**src/rtl/rr_sel_arbiter.sv**
```systemverilog
// Four-channel round-robin arbiter driving the select lines of a downstream 4:1 mux.
// A grant lasts until done, a drop of the winner's request, or the optional hold timeout.
module rr_sel_arbiter #(
    parameter int unsigned MAX_HOLD = 8
) (
    input  logic       clk,
    input  logic       rst_n,
    input  logic [3:0] req,
    input  logic       done,
    output logic       s0,
    output logic       s1,
    output logic [3:0] gnt,
    output logic       busy
);

    localparam int unsigned HW = (MAX_HOLD == 0) ? 1 : $clog2(MAX_HOLD + 1);
    localparam logic [HW-1:0] HOLD_MAX = HW'(MAX_HOLD);
    // With the timeout disabled the counter simply parks at its top value.
    localparam logic [HW-1:0] HOLD_SAT = (MAX_HOLD == 0) ? {HW{1'b1}} : HOLD_MAX;

    typedef enum logic {
        IDLE  = 1'b0,
        GRANT = 1'b1
    } state_t;

    state_t          state_q, state_d;
    logic [1:0]      sel_q, sel_d;
    logic [3:0]      gnt_q, gnt_d;
    logic            busy_q, busy_d;
    logic [1:0]      ptr_q, ptr_d;
    logic [HW-1:0]   hold_q, hold_d;

    logic            win_found;
    logic [1:0]      win_idx;
    logic [1:0]      cand;
    logic            exit_grant;

    always_ff @(posedge clk or negedge rst_n) begin
        if (!rst_n) begin
            state_q <= IDLE;
            sel_q   <= 2'd0;
            gnt_q   <= 4'd0;
            busy_q  <= 1'b0;
            ptr_q   <= 2'd0;
            hold_q  <= '0;
        end else begin
            state_q <= state_d;
            sel_q   <= sel_d;
            gnt_q   <= gnt_d;
            busy_q  <= busy_d;
            ptr_q   <= ptr_d;
            hold_q  <= hold_d;
        end
    end

    always_comb begin
        state_d    = state_q;
        sel_d      = sel_q;
        gnt_d      = gnt_q;
        busy_d     = busy_q;
        ptr_d      = ptr_q;
        hold_d     = hold_q;
        win_found  = 1'b0;
        win_idx    = ptr_q;
        cand       = 2'd0;

        // Scan starting at ptr; the 2-bit add wraps 3 -> 0 for free.
        for (int i = 0; i < 4; i++) begin
            cand = ptr_q + 2'(i);
            if (!win_found && req[cand]) begin
                win_found = 1'b1;
                win_idx   = cand;
            end
        end

        exit_grant = done || !req[sel_q] || ((MAX_HOLD != 0) && (hold_q == HOLD_MAX));

        case (state_q)
            IDLE: begin
                if (win_found) begin
                    state_d = GRANT;
                    sel_d   = win_idx;
                    gnt_d   = 4'b0001 << win_idx;
                    busy_d  = 1'b1;
                    hold_d  = HW'(1);
                end
            end
            GRANT: begin
                // sel is left untouched on exit so the mux stays on the last winner.
                if (exit_grant) begin
                    state_d = IDLE;
                    gnt_d   = 4'd0;
                    busy_d  = 1'b0;
                    ptr_d   = sel_q + 2'd1;
                    hold_d  = '0;
                end else if (hold_q != HOLD_SAT) begin
                    hold_d = hold_q + HW'(1);
                end
            end
            default: begin
                state_d = IDLE;
            end
        endcase
    end

    assign s0   = sel_q[0];
    assign s1   = sel_q[1];
    assign gnt  = gnt_q;
    assign busy = busy_q;

endmodule

```
**config.mk**
```make
export PLATFORM = ihp-sg13g2
export DESIGN_NAME = rr_sel_arbiter
export DESIGN_NICKNAME = d
export VERILOG_FILES = /design/src/rtl/rr_sel_arbiter.sv
export SDC_FILE = /design/constraint.sdc
export NUM_CORES = 1
export LEC_CHECK = 0
export ABC_CLOCK_PERIOD_IN_PS = 1000
export BUFFER_PORTS_ARGS = -buffer_cell sg13g2_buf_1
export CAP_MARGIN = 20
export CORE_AREA = 35 35 98 101
export DETAILED_ROUTE_END_ITERATION = 8
export DIE_AREA = 0 0 133 136
export PLACE_DENSITY = 0.6
export SLEW_MARGIN = 15
export SYNTH_ARGS = -nofsm -noshare
export SYNTH_HDL_FRONTEND = slang
export SYNTH_SLANG_ARGS = --single-unit
export TNS_END_PERCENT = 100
```
**constraint.sdc**
```tcl
create_clock -name clk -period 1 [get_ports clk]
set_input_delay 0.1 -clock clk [delete_from_list [all_inputs] [get_ports clk]]
set_output_delay 0.1 -clock clk [all_outputs]
set_load 0.02 [all_outputs]
```
**Word-level counts from Yosys, hierarchy flattened**

Index checks and enable logic that the tools add are counted.

- Output and inout bits: 7
- Register bits after elaboration: 14
- Word-level logic and storage cells: 66
- Bits of input ports: 7

- Bitwise logic cells: 1
- $lt $le $gt $ge: 5
- Add/sub/neg operators: 5
- Shifts and indexed selects: 1
- Eq/ne operators: 5
- Mux-type cells: 30
- Reductions and logical operators: 13

Operators with widths:

| cell | number |
|---|---|
| 2-to-1 mux 4 bit | 5 |
| one-hot mux 4 bit (2 select lines) | 2 |
| less-than comparator 2 x 3 -> 1 bit, second input constant | 5 |
| 2-to-1 mux 1 bit | 13 |
| binary-select mux 1 bit (select 2 bit) | 5 |
| AND reduction 2 bit | 4 |
| 2-to-1 mux 2 bit | 3 |
| adder 2 x 1 -> 2 bit, second input constant | 2 |
| adder 2 bit, second input constant | 2 |
| adder 4 x 1 -> 4 bit, second input constant | 1 |
| == test 4 bit, second input constant | 1 |
| logical NOT 1 bit | 4 |
| inequality test 4 bit, second input constant | 1 |
| one-hot mux 1 bit (2 select lines) | 2 |
| << shifter 1 x 2 -> 4 bit, first input constant | 1 |
| logical AND 1 bit | 3 |
| inequality test 3 x 1 -> 1 bit, second input constant | 1 |
| logical OR 1 bit | 2 |
| inequality test 2 x 1 -> 1 bit, second input constant | 1 |
| inequality test 2 bit, second input constant | 1 |
| NOT 1 bit | 1 |

**Longest topological paths before layout**

Gate-level depths: netlist of the first run.

- Depth after elaboration: 15
- Depth in mapped cells: 5
- Depth with buffers taken out: 5

**Least setup slack after synthesis of the first run**

OpenSTA, ideal clock, no wires.

- Path kind: register to register
- Start point: register sel_q[1]
- End point: register hold_q[3]
- Arrival: 907 ps
- Period minus slack after synthesis: 1026 ps
- Setup slack: -26 ps
- Stages on the path, launching flop included: 6
- Setup time: 119 ps
- Path through: dfrbpq_1 mux2_1 a22oi_1 nand2b_2 o21ai_1 a21o_1

- Cells in the longest elaborated chain, start to end: 7

RTL lines:

| what | line | RTL |
|---|---|---|
| start: declaration | 27 | `logic [1:0] sel_q, sel_d;` |
| start signal: assignment | 48 | `sel_q <= sel_d;` |
| binary-select mux 1 bit (select 2 bit) (*) | 76 | `exit_grant = done \|\| !req[sel_q] \|\| ((MAX_HOLD != 0) && (hold_q == HOLD_MAX));` |
| 2-to-1 mux 1 bit (implied by the code) (*) | 76 |  |
| logical NOT 1 bit (*) | 76 |  |
| logical OR 1 bit (*) (2 in a row) | 76 |  |
| 2-to-1 mux 4 bit or inequality test 3 x 1 -> 1 bit (tied branches) | - |  |
| one-hot mux 4 bit (2 select lines) or AND reduction 2 bit (tied branches) | - |  |
| end signal: assignment | 52 | `hold_q <= hold_d;` |
| end: declaration | 31 | `logic [HW-1:0] hold_q, hold_d;` |

Every way passes the cells marked *; elsewhere a longest branch is shown, timed or not. The select of a mux whose other input is x is not followed.
A chain may end at the register's enable or synchronous reset.

**Worst setup path after layout of the first run**

- Start point: register sel_q[1]
- End point: register hold_q[1]

The elaborated chain is that of the path after synthesis.

==> results of run 1 <==
## cell families after synthesis
logic type | count (synthesis)
flip-flops | 14
AO/OA/AOI/OAI | 23
XOR/XNOR | 2
AND/OR/NAND/NOR | 35
buffers and inverters | 5
multiplexers | 6
## metrics by stage
| step | power [W] | utilization (%) | setup slack (ns) | cell area (um2) | cells |
|---|---|---|---|---|---|
| 6_report | 0.00210 | 43.0 | 0.00532 | 1630 | 116 |
| 5_1_grt | 0.00223 | 43.0 | -0.0520 | 1630 | 116 |
| 4_1_cts | 0.00211 | 42.5 | 0.00559 | 1610 | 114 |
| 3_5_place_dp | 0.00193 | 41.3 | -0.0356 | 1570 | 109 |
| 3_3_place_gp | 0.00191 | 41.3 | -0.0163 | 1570 | 109 |
| 2_1_floorplan | 0.00168 | - | 0.0325 | 1380 | 85 |
## flip-flops by register name, summed over array words and instances (netlist names)
name     count
busy         1
gnt          4
hold_q       4
ptr_q        2
sel_q        2
state_q      1
## metal layers
metal   GRT usage (%)  vias to the layer above
Metal1              -                      367
Metal2           4.64                      264
Metal3           3.71                        2
Metal4              0                        0
Metal5              0                        -
## how the worst min path moves through the flow
stage | from | end | slack (ns) | cells past startpoint
2_1_floorplan | rst_n | busy$_DFFE_PN0P_ | 0.20 | 0
3_3_place_gp | gnt[3]$_DFFE_PN0P_ | gnt[3]$_DFFE_PN0P_ | 0.27 | 2
3_5_place_dp | gnt[2]$_DFFE_PN0P_ | gnt[2]$_DFFE_PN0P_ | 0.28 | 2
4_1_cts | rst_n | hold_q[1]$_DFFE_PN0P_ | 0.26 | 1
5_1_grt | rst_n | hold_q[3]$_DFFE_PN0P_ | 0.26 | 1
6_report | rst_n | hold_q[1]$_DFFE_PN0P_ | 0.26 | 1
## what timing repair did
action | CTS | global route
endpoints found under the hold margin | 0 | 0
pin swaps | 2 | 5
gates resized for setup | 0 | 1
setup buffers | 2 | 2
setup endpoints to repair | 5 | 10
## area by class of cell
cell class,count,area [um2]
fillers,245,2170
flip-flops and latches,14,689
multi-input cells,66,668
repair buffers,28,223
clock buffers,3,27.2
inverters,5,27.2
## placed cells by master (no fill, tap or decap), types with 4 or more instances in the layout
cell type,netlist,layout
sg13g2_nand2b_1,5,5
sg13g2_buf_1,0,25
sg13g2_mux2_1,6,6
sg13g2_buf_2,0,5
sg13g2_nand2_1,9,9
sg13g2_inv_1,5,5
sg13g2_nor2b_1,5,4
sg13g2_dfrbpq_1,14,12
sg13g2_o21ai_1,16,16
sg13g2_nor2_1,7,7
## power by group through the flow
| stage | registers [W] | clock network [W] | logic, W |
|---|---|---|---|
| floorplan | 0.00126 | 0 | 0.000427 |
| global placement | 0.00118 | 0 | 0.000727 |
| detailed placement | 0.00119 | 0 | 0.000737 |
| CTS | 0.00117 | 0.000176 | 0.000759 |
| global route | 0.00119 | 0.000191 | 0.000847 |
| finish | 0.00117 | 0.000167 | 0.000768 |
==> results summary, run 1 <==
By count the netlist is led by sg13g2_o21ai_1, sg13g2_dfrbpq_1, sg13g2_nand2_1, sg13g2_nor2_1, sg13g2_mux2_1. Wire segments on Metal4 add up to 1 um in the final route. The terminus of the critical flop-to-flop path is hold_q[1]$_DFFE_PN0P_.

The net switching power is 0.000605 W. The routed length per placed instance is 22.0 um. The count of inserted antenna diode cells is 0. The max-fanout violation count came out at 0. Power spread over the standard cell area amounts to 1290 nW/um2. The total global routing overflow came out at 0. The fraction of power spent switching nets came out at 28.8%.

sg13g2_o21ai_1 is the most common cell in the netlist. The final net count is 125. The largest fanout on the critical path is 5.

The summed negative setup slack over all endpoints is 0 ns. The slew of the pin with the lowest slew margin is 0.215 ns. For this run, the top clock speed supported by timing is 1.01 GHz. The final number of max-transition violations came out at 0. The clock period minus final worst setup slack came out at 0.995 ns. The number of antenna violations at the first check in global routing came out at 0. The top cell type's share of synthesized area came out at 49.8%. The violation count after the first detailed-route iteration is 17. The tree is rooted in a sg13g2_buf_2. In this run the critical register-to-register path is launched from sel_q[1]$_DFFE_PN0P_. The cell count of the worst reg-to-reg path is 5.

The sequential-to-total area share from yosys stat came out at 49.8%. The critical path arrival is 1.07 ns. In the routed layout, each cell is associated on average with a via count of 5.46. The critical path depth is 5.

Synthesis inferred 14 register bits. The total iterations of the first detailed-routing run is 4. The largest area contributor in the netlist is sg13g2_dfrbpq_1. The number of global-route vias before repair came out at 672. The core area came out at 3800 um2. The clock passes through at most 2 buffers. Setup violations remaining at the end of the flow were counted as 0.

Summing the areas of all and, or, nand and nor instances in the mapped netlist gives 21.9% of the synthesized area. The critical path is of the flop to flop type. The count of antenna-violating nets left after detailed routing is 0. The final hold violation count came to 0. The weighted congestion reported at the end of routability-driven placement is 0.482. The tightest min-delay check is of the input port to async pin type. For this run, the leading register cell type out of synthesis is sg13g2_dfrbpq_1.

The via count came out at 633. The total routed wirelength came out at 2.55 mm. The largest net degree at the start of global routing is 9.

The delay of the slowest critical-path stage is 0.22 ns. The highest-delay cell along the critical path is sg13g2_dfrbpq_2. Measured against its own limit, the worst slew margin works out to 91.4%. The depth of the CTS H-tree came out at 1. In the routed design, unresolved DRC markers number 0. The internal power of the cells totals 0.00150 W. Counting every net in the synthesized netlist gives 92. The leakage power total is 141 nW.

The highest layer touched by signal routing is Metal4. By area, the combinational part of the netlist is dominated by simple AND/OR/NAND/NOR gates. The kind of start point of the critical path is a flop.

In the detailed route, the total length drawn on Metal3 is 1.22 mm. Setup repair after global routing could not meet its margin everywhere. The area enclosed by the die boundary is 18100 um2. Among cell families on the critical path, the largest total delay comes from compound AO/OA/AOI/OAI gates. The post-cts hold buffer count came out at 0. The part of the power in combinational logic came out at 36.6%. The overall routing resource usage is 2.06%. The number of library cell types mapped by synthesis came out at 18. The clock skew is 0.00517 ns. The yosys synthesis warning count is 1. The mean cell area of the mapped netlist came out at 16.2 um2. The post-synth design cell area is 1380 um2. The clock share of power is 8.0%. The first global-routing pass estimated 4.11 mm of wire.

CTS saw 14 sinks. Measured along the y axis, the die boundary spans 136 um. The signal on the critical path passes through mux2_1 -> a22oi_1 -> nand2b_2 -> o21ai_1 -> a21o_1. The placement row count came out at 16.

Relative to the synthesized area, the layout overhead comes to 18.7%. In the final routing, the length of wire on Metal2 measures 1.33 mm. The ratio of final minimum period to clock period came out at 99.5%. The highest ir drop seen on vdd came out at 4.67 mV.

Across all register-to-register paths, the minimum setup slack is 0.005 ns. The cell count after synthesis is 85. The share of post-route cells with drive strength above 1 came out at 9.48%. The tap cell instance count is 0. TritonCTS built the clock tree.

The xor/xnor share of the synthesized area came out at 2.11%. The clock input transition at the sequential cells of the worst setup and hold paths is 0.08 ns. Max-cap violations in this run came to 0.

The compound-cell area share of the yosys netlist came out at 16.3%. The critical path ends at hold_q[1]$_DFFE_PN0P_. The proportion of power drawn by flip-flops and latches came out at 55.5%.

The critical path endpoint category is a flop. The HPWL after detailed placement is 2.12 mm. By area the synthesized netlist is led by sg13g2_dfrbpq_1, sg13g2_o21ai_1, sg13g2_mux2_1.

The required time at the worst-slack endpoint came out at 1.07 ns. The die extent in x came out at 133 um. The final worst hold slack is 0.263 ns.

Multiplexer cells account for 7.91% of the synthesized area. Buffers placed on the I/O ports in this run total 13. The buffers plus inverters on the worst setup path came out at 0. The starting density of the core is 36.2%. The number of top-level pins is 14.

The run finished with clean final reports. The latest clock arrival within the worst-skew pair came out at 0.17 ns. The CTS buffer count is 3. Tracing the worst setup path back leads to its startpoint at sel_q[1]$_DFFE_PN0P_.
(Power assumes the default switching activity.)
==> inputs of run 2 (changes only) <==
--- a/config.mk
+++ b/config.mk
@@ -12,6 +12,7 @@
 export DETAILED_ROUTE_END_ITERATION = 8
 export DIE_AREA = 0 0 133 136
 export PLACE_DENSITY = 0.6
+export REMOVE_ABC_BUFFERS = 1
 export SLEW_MARGIN = 15
 export SYNTH_ARGS = -nofsm -noshare
 export SYNTH_HDL_FRONTEND = slang
==> run 2 against run 1 <==
Effect of this change: clock skew grew 0.00082 ns; first-iteration DRC count grew 59%; die area is the same; final cell count grew 0.86%; flip-flop and latch count is the same; combinational power grew 0.5%.
==> results summary, run 2 (synthesized netlist as in run 1, its figures left out) <==
The power density over cell area is 1290 nW/um2 (+0.47%). The area of the multi-input gates is 671 um2 (+0.54%). The fmax came out at 1.02 GHz (+1.9%). The count of inserted antenna diode cells is 0 (unchanged).

The number of top-level pins is 14 (unchanged). The tap cell instance count is 0 (unchanged). The overall routing resource usage is 2.01% (-0.055 points).

The top cell types in the final layout, fill and taps aside, are sg13g2_buf_1, sg13g2_o21ai_1, sg13g2_dfrbpq_1. The fill cell instance count of the final layout is 242 (-1.2%). The layout overhead on the synthesized area came out at 18.7% (unchanged). The clock period minus final worst setup slack is 0.976 ns (-0.0184 ns). The depth of the CTS H-tree is 1 (unchanged).

The y dimension of the die came out at 136 um (unchanged). The ratio of final minimum period to clock period came out at 97.6% (-1.8 points). The number of global-route vias before repair was 647 (-3.7%). The final number of max-transition violations is 0 (unchanged). STA classifies the critical path endpoint as a flop. The final worst hold slack came out at 0.231 ns (-0.0329 ns). The largest fanout on the critical path was 4 (-1). The final routed DRC violation total is 0 (unchanged).

The wire length of the first global-routing pass came out at 4.01 mm (-2.5%). The number of antenna violations at the first check in global routing is 0 (unchanged). The cell count of the worst reg-to-reg path came out at 6 (+1). The reported max-cap violation count came out at 0 (unchanged). TritonCTS built the clock tree. The buffers plus inverters on the worst setup path was 1 (+1). The total global routing overflow was 0 (unchanged). The core area is 3800 um2 (unchanged). The CTS buffer count is 3 (unchanged). The critical path arrival is 1.02 ns (-0.05 ns).

The length of routed wiring on Metal2 came out at 1.37 mm (+3.0%). The number of failing setup endpoints in the final timing report is 0 (unchanged). The count of antenna-violating nets left after detailed routing was 0 (unchanged).

The die extent in x is 133 um (unchanged). In this run the clock root is driven by a sg13g2_buf_2. The weighted congestion reported at the end of routability-driven placement came out at 0.477 (-1.1%).

The endpoint identified for the worst register-to-register timing path is gnt[2]$_DFFE_PN0P_. The clock input transition at the sequential cells of the worst setup and hold paths is 0.08 ns (about the same). The max-fanout violation count is 0 (unchanged). The number of vias per cell came out at 5.47 (+0.24%).

The half-perimeter wire length after detailed placement was 2.19 mm (+3.0%). Setup repair after global routing could not meet its margin everywhere. The starting density of the core is 36.2% (unchanged). The minimum setup slack among reg-to-reg paths is 0.02 ns (+0.02 ns). The slowest stage of the critical path is the sg13g2_dfrbpq_2 cell. The worst hold path belongs to the class input port to async pin. In this design, the critical path's most frequently occurring cell is sg13g2_o21ai_1. The buffer levels on the longest clock path came out at 2 (unchanged). The clock skew came out at 0.00599 ns (+0.000821 ns). The share of post-route cells with drive strength above 1 is 12.0% (+2.5 points).

The worst register-to-register path begins at sel_q[1]$_DFFE_PN0P_. The total routed wirelength is 2.65 mm (+4.1%). The via count came out at 640 (+1.1%). The total design power was 0.00211 W (+0.47%).

The delay of the slowest critical-path stage came out at 0.21 ns (about the same). The length of routed Metal4 wiring was 15 um (+1400%). The leakage power total is 141 nW (+0.16%). The relative max-transition margin came out at 92.7% (+1.3 points). The largest net degree at the start of global routing is 9 (unchanged). The total iterations of the first detailed-routing run came out at 3 (-1).

The routed length per placed instance is 22.7 um (+3.2%). The kind of cell with the highest combined delay along the critical path is compound AO/OA/AOI/OAI gates. The flow ran to the end, and the final reports show no timing, DRC or antenna violations. The critical path is of the flop to flop type. The commonest non-fill, non-tap cell in the layout is sg13g2_buf_1. The number of clock sinks came out at 14 (unchanged). The required time at the worst-slack endpoint was 1.04 ns (-0.03 ns). The area taken by flip-flops and latches came to 691 um2 (+0.26%).

The final hold violation count is 0 (unchanged). The slew of the pin with the lowest slew margin is 0.182 ns (-0.0325 ns). The placement row count came out at 16 (unchanged).

The kind of start point of the critical path is a flop. The placed standard-cell area came out at 1580 um2 (+0.46%). The area of all placed cells without fillers came out at 1630 um2 (unchanged). Traced cell by cell, the critical path runs through mux2_1 -> a22oi_1 -> buf_1 -> o21ai_1 -> nand2_1 -> o21ai_1. The area enclosed by the die boundary came out at 18100 um2 (unchanged). The detailed-routed wire length on Metal3 came out at 1.27 mm (+4.0%).

The latest clock arrival within the worst-skew pair came to 0.17 ns (about the same). The final net count came out at 126 (+0.80%). The violation count after the first detailed-route iteration is 27 (+10).

The count of port buffers added during placement is 13 (unchanged). The highest ir drop seen on vdd is 16.5 mV (+250%).
[run 2: routing by layer]
metal	track usage (%)	part of all wire (%)
Metal4	0	0.57
Metal3	3.71	48
Metal5	0	0
Metal2	4.39	52
[run 2: worst register-to-register path, stage by stage (launching register included)]
cell and delay [ns]:
sg13g2_dfrbpq_2 0.21, sg13g2_mux2_1 0.13, sg13g2_a22oi_1 0.12, sg13g2_buf_1 0.09, sg13g2_o21ai_1 0.16, sg13g2_nand2_1 0.09
sg13g2_o21ai_1 0.04
[run 2: where the power goes]
| part | total (W) | internal, W | switching (W) |
|---|---|---|---|
| clock | 0.000168 | 0.0000605 | 0.000107 |
| sequential | 0.00117 | 0.00106 | 0.000109 |
| combinational | 0.000772 | 0.000384 | 0.000388 |
| total | 0.00211 | 0.00151 | 0.000604 |
[run 2: repair_timing]
item	CTS	global route
gates resized for setup	1	4
endpoints found under the hold margin	0	0
pin swaps	2	7
setup buffers	1	1
hold buffers	0	0
setup endpoints to repair	5	10
[run 2: layout make-up]
cell class / count / share of cell area (%)
Clock buffer: 3 / 1.66
Inverter: 5 / 1.66
Multi-Input combinational cell: 66 / 41.1
Sequential cell: 14 / 42.3
Timing Repair Buffer: 29 / 13.3
[run 2: worst max-delay path by stage]
stage	slack (ns)	startpoint	cells past startpoint	to
finish	0.02	sel_q[1]$_DFFE_PN0P_	6	gnt[2]$_DFFE_PN0P_
floorplan	-0.03	sel_q[1]$_DFFE_PN0P_	5	hold_q[3]$_DFFE_PN0P_
CTS	0.005	sel_q[0]$_DFFE_PN0P_	6	gnt[3]$_DFFE_PN0P_
global route	-0.03	sel_q[1]$_DFFE_PN0P_	6	gnt[0]$_DFFE_PN0P_
detailed placement	-0.05	sel_q[1]$_DFFE_PN0P_	4	ptr_q[1]$_DFFE_PN0P_
global placement	-0.04	sel_q[0]$_DFFE_PN0P_	4	ptr_q[1]$_DFFE_PN0P_
[run 2: per-stage QoR]
step / setup TNS (ns) / cells / worst slack (ns) / util, %
3_3_place_gp: -0.0677 / 112 / -0.0351 / 41.5
5_1_grt: -0.133 / 117 / -0.0274 / 43.0
4_1_cts: 0 / 116 / 0.00467 / 42.6
2_1_floorplan: -0.0716 / 85 / -0.0258 / -
6_report: 0 / 117 / 0.0237 / 43.0
3_5_place_dp: -0.115 / 112 / -0.0523 / 41.5
==> inputs of run 3 (changes only) <==
--- a/config.mk
+++ b/config.mk
@@ -5,13 +5,14 @@
 export SDC_FILE = /design/constraint.sdc
 export NUM_CORES = 1
 export LEC_CHECK = 0
+export ABC_AREA = 1
 export ABC_CLOCK_PERIOD_IN_PS = 1000
 export BUFFER_PORTS_ARGS = -buffer_cell sg13g2_buf_1
 export CAP_MARGIN = 20
-export CORE_AREA = 35 35 98 101
+export CORE_AREA = 35 35 99 102
 export DETAILED_ROUTE_END_ITERATION = 8
-export DIE_AREA = 0 0 133 136
-export PLACE_DENSITY = 0.6
+export DIE_AREA = 0 0 134 137
+export PLACE_DENSITY = 0.69
 export REMOVE_ABC_BUFFERS = 1
 export SLEW_MARGIN = 15
 export SYNTH_ARGS = -nofsm -noshare
==> run 3 against run 2 <==
Effect of this change: the flow now finishes with violations (negative setup slack); sequential share of layout area down 11 points; design area up 36%; critical path type unchanged; power up 59%; clock-buffer cell count unchanged; synthesized cell count up 62%; fmax down 23%; sequential power about the same.
==> results summary, run 3 <==
The y dimension of the die is 137 um (+0.74%). The final hold violation count came out at 0 (unchanged). The number of placed cells counting well taps is 186 (+66%).

The half-perimeter wire length after detailed placement is 2.88 mm (+32%). The number of global-route vias before repair is 1040 (+61%). The slew of the pin with the lowest slew margin came to 0.176 ns (-0.00605 ns). The final net count came out at 203 (+61%). The latest clock arrival within the worst-skew pair was 0.17 ns (about the same). The number of antenna violations at the first check in global routing is 0 (unchanged).

The total iterations of the first detailed-routing run came out at 4 (+1). The summed negative setup slack over all endpoints was -2.89 ns (-2.89 ns). Setup repair after global routing could not meet its margin everywhere.

The die extent in x came out at 134 um (+0.75%). The placed standard-cell area came out at 2030 um2 (+29%). The checks that failed: negative setup slack. The via count came to 1023 (+60%). The largest fanout on the critical path is 5 (+1). The ratio of final minimum period to clock period is 127% (+29 points).

The register bit total from synthesis came out at 14 (unchanged). The cell count of the worst reg-to-reg path came out at 11 (+5). The core area came out at 3860 um2 (+1.5%).

The buffer levels on the longest clock path is 2 (unchanged). The number of clock sinks is 14 (unchanged). The cell sitting at the root of the clock tree is a sg13g2_buf_2. The critical path arrival is 1.33 ns (+0.31 ns). The top cell type's share of synthesized area was 39.1% (-11 points).

TritonCTS built the clock tree. The worst hold path begins at done. Compared with the post-synthesis result, the final layout area differs by 26.8%. The leading register cell type out of synthesis is sg13g2_dfrbpq_1. The leakage power total is 112 nW (-21%). The clock input transition at the sequential cells of the worst setup and hold paths came out at 0.08 ns (about the same). The worst setup path is of the flop to flop kind. The weighted congestion reported at the end of routability-driven placement came out at 0.508 (+6.5%). The final number of max-transition violations is 0 (unchanged). The area enclosed by the die boundary is 18400 um2 (+1.5%).

The depth of the CTS H-tree was 1 (unchanged). The CTS buffer count is 3 (unchanged). The reported max-cap violation count is 0 (unchanged). The cell count after synthesis is 138 (+62%). The sequential-to-total area share from yosys stat came out at 39.1% (-11 points). The max-fanout violation count is 0 (unchanged). The worst register-to-register path ends at gnt[3]$_DFFE_PN0P_. The library cell used most frequently in the layout, excluding fill and tap cells, is sg13g2_buf_1. STA classifies the critical path startpoint as a flop.

The fill cell instance count of the final layout came out at 234 (-3.3%). For hold timing, the worst endpoint is hold_q[1]$_DFFE_PN0P_. The wire length of the first global-routing pass is 5.96 mm (+49%). The highest ir drop seen on vdd came out at 13.9 mV (-16%).

The delay of the slowest critical-path stage is 0.23 ns (+0.02 ns). The number of library cell types mapped by synthesis is 15 (-3). The required time at the worst-slack endpoint came out at 1.06 ns (+0.02 ns). The number of failing setup endpoints in the final timing report is 13 (+13).

The final routed DRC violation total came out at 0 (unchanged). The clock skew was 0.00234 ns (-0.00364 ns). The tap cell instance count came out at 0 (unchanged). The mean cell area of the mapped netlist came out at 12.7 um2 (-22%). The starting density of the core came out at 45.4% (+9.2 points). The cell count of the worst hold path came out at 5. Yosys attributes the largest share of cell area to sg13g2_dfrbpq_1, sg13g2_nand2_1, sg13g2_inv_1. The number of vias per cell came to 5.27 (-3.6%).

The non-filler instance count after layout is 194 (+66%). The startpoint of the worst register-to-register path is ptr_q[0]$_DFFE_PN0P_. The area of all placed cells without fillers is 2220 um2 (+36%).

The library cells used most frequently in the layout, excluding fill and tap cells, are sg13g2_buf_1, sg13g2_nand2_1, sg13g2_nand2_2. The count of antenna-violating nets left after detailed routing was 0 (unchanged). The largest net degree at the start of global routing is 9 (unchanged). The minimum setup slack among reg-to-reg paths came out at -0.27 ns (-0.29 ns).

The clock period minus final worst setup slack was 1.27 ns (+0.293 ns). The post-synth design cell area came out at 1750 um2 (+27%). The run finished, with violations left. The power density over cell area came out at 1510 nW/um2 (+17%). The critical path goes through xnor2_1 -> buf_1 -> nand2_2 -> nand2_2 -> nor2_2 -> nand3_1 -> nand3_1 -> nand2_2 -> nor2_2 -> nand3_1 -> nand2_1. The synthesized design spends more area on one cell type than any other, namely sg13g2_dfrbpq_1. The final setup slack of the worst path is -0.270 ns (-0.293 ns). The largest individual stage delay along the critical path comes from the cell sg13g2_dfrbpq_2. The overall routing resource usage came out at 2.72% (+0.71 points).

The violation count after the first detailed-route iteration is 14 (-48%). The share of post-route cells with drive strength above 1 is 25.8% (+14 points). The count of port buffers added during placement is 13 (unchanged). The area of the multi-input gates is 960 um2 (+43%). The total routed wirelength came out at 3.66 mm (+38%).

The yosys synthesis warning count is 1 (unchanged). The number of top-level pins came out at 14 (unchanged). The count of inserted antenna diode cells was 0 (unchanged).

sg13g2_nand2_1 is the most common cell in the netlist. The total global routing overflow is 0 (unchanged). After synthesis, the most frequently instantiated cells are sg13g2_nand2_1, sg13g2_inv_1, sg13g2_dfrbpq_1, sg13g2_nand3_1, sg13g2_o21ai_1. The area taken by flip-flops and latches is 691 um2 (unchanged). The fmax came to 0.788 GHz (-23%).

The relative max-transition margin is 93.0% (+0.24 points). The worst slack at placement was -0.276 ns (-0.224 ns). The routed length per placed instance came to 18.9 um (-17%). The placement row count came out at 16 (unchanged). STA classifies the critical path endpoint as a flop.

The min-delay analysis places its worst path in the category input port to flop.
-- run 3: kinds of logic after synthesis --
family          after synthesis  synth area share [%]
xor+xnor                      3                  2.48
compound gates               20                  10.4
buf+inv                      22                  11.4
flops                        14                  39.1
simple gates                 79                  36.6
-- run 3: where the power goes --
group	total, W	internal, W	switching [W]
logic	0.00204	0.000837	0.00120
clock network	0.000170	0.0000606	0.000109
registers	0.00116	0.00106	0.0000968
total	0.00337	0.00196	0.00141
-- run 3: layout make-up --
type	instances	area share, %
multi-input combinational	102	43.2
inverter	20	5.14
sequential	14	31.1
clock buffer	3	1.22
timing repair buffer	55	19.3
-- run 3: per-stage QoR --
| stage | util (%) | hold slack (ns) | total power (W) |
|---|---|---|---|
| 2_1_floorplan | - | 0.197 | 0.00221 |
| 3_3_place_gp | 52.6 | 0.279 | 0.00279 |
| 3_5_place_dp | 52.6 | 0.290 | 0.00284 |
| 4_1_cts | 56.3 | 0.207 | 0.00321 |
| 5_1_grt | 57.6 | 0.232 | 0.00364 |
| 6_report | 57.6 | 0.213 | 0.00337 |
-- run 3: layer usage --
metal	vias up	global-route usage, %	wire, um
Metal3	23	4.06	1380
Metal1	559	-	-
Metal4	0	0	120
Metal2	441	7.09	2160
Metal5	-	0	0
-- run 3: timing repair --
item / CTS / global route
setup endpoints to repair: 14 / 14
resized for setup: 22 / 13
setup buffers: 4 / 2
hold buffers: 0 / 0
cloned: 0 / 0
pin swaps: 11 / 11
-- run 3: worst max-delay path by stage --
stage	cells past startpoint	to	start	slack [ns]
2_1_floorplan	12	gnt[2]$_DFFE_PN0P_	ptr_q[0]$_DFFE_PN0P_	-0.25
3_3_place_gp	12	gnt[3]$_DFFE_PN0P_	ptr_q[0]$_DFFE_PN0P_	-0.24
3_5_place_dp	13	gnt[0]$_DFFE_PN0P_	ptr_q[0]$_DFFE_PN0P_	-0.28
4_1_cts	12	gnt[0]$_DFFE_PN0P_	ptr_q[0]$_DFFE_PN0P_	-0.23
5_1_grt	12	gnt[1]$_DFFE_PN0P_	ptr_q[0]$_DFFE_PN0P_	-0.40
6_report	11	gnt[3]$_DFFE_PN0P_	ptr_q[0]$_DFFE_PN0P_	-0.27
-- run 3: worst max-delay path: cells and delay by family (launching register included) --
kind                   cells  cell delay (ns)
XOR/XNOR                   1             0.14
buffers and inverters      1             0.10
flip-flops                 1             0.23
AND/OR/NAND/NOR            9             0.69
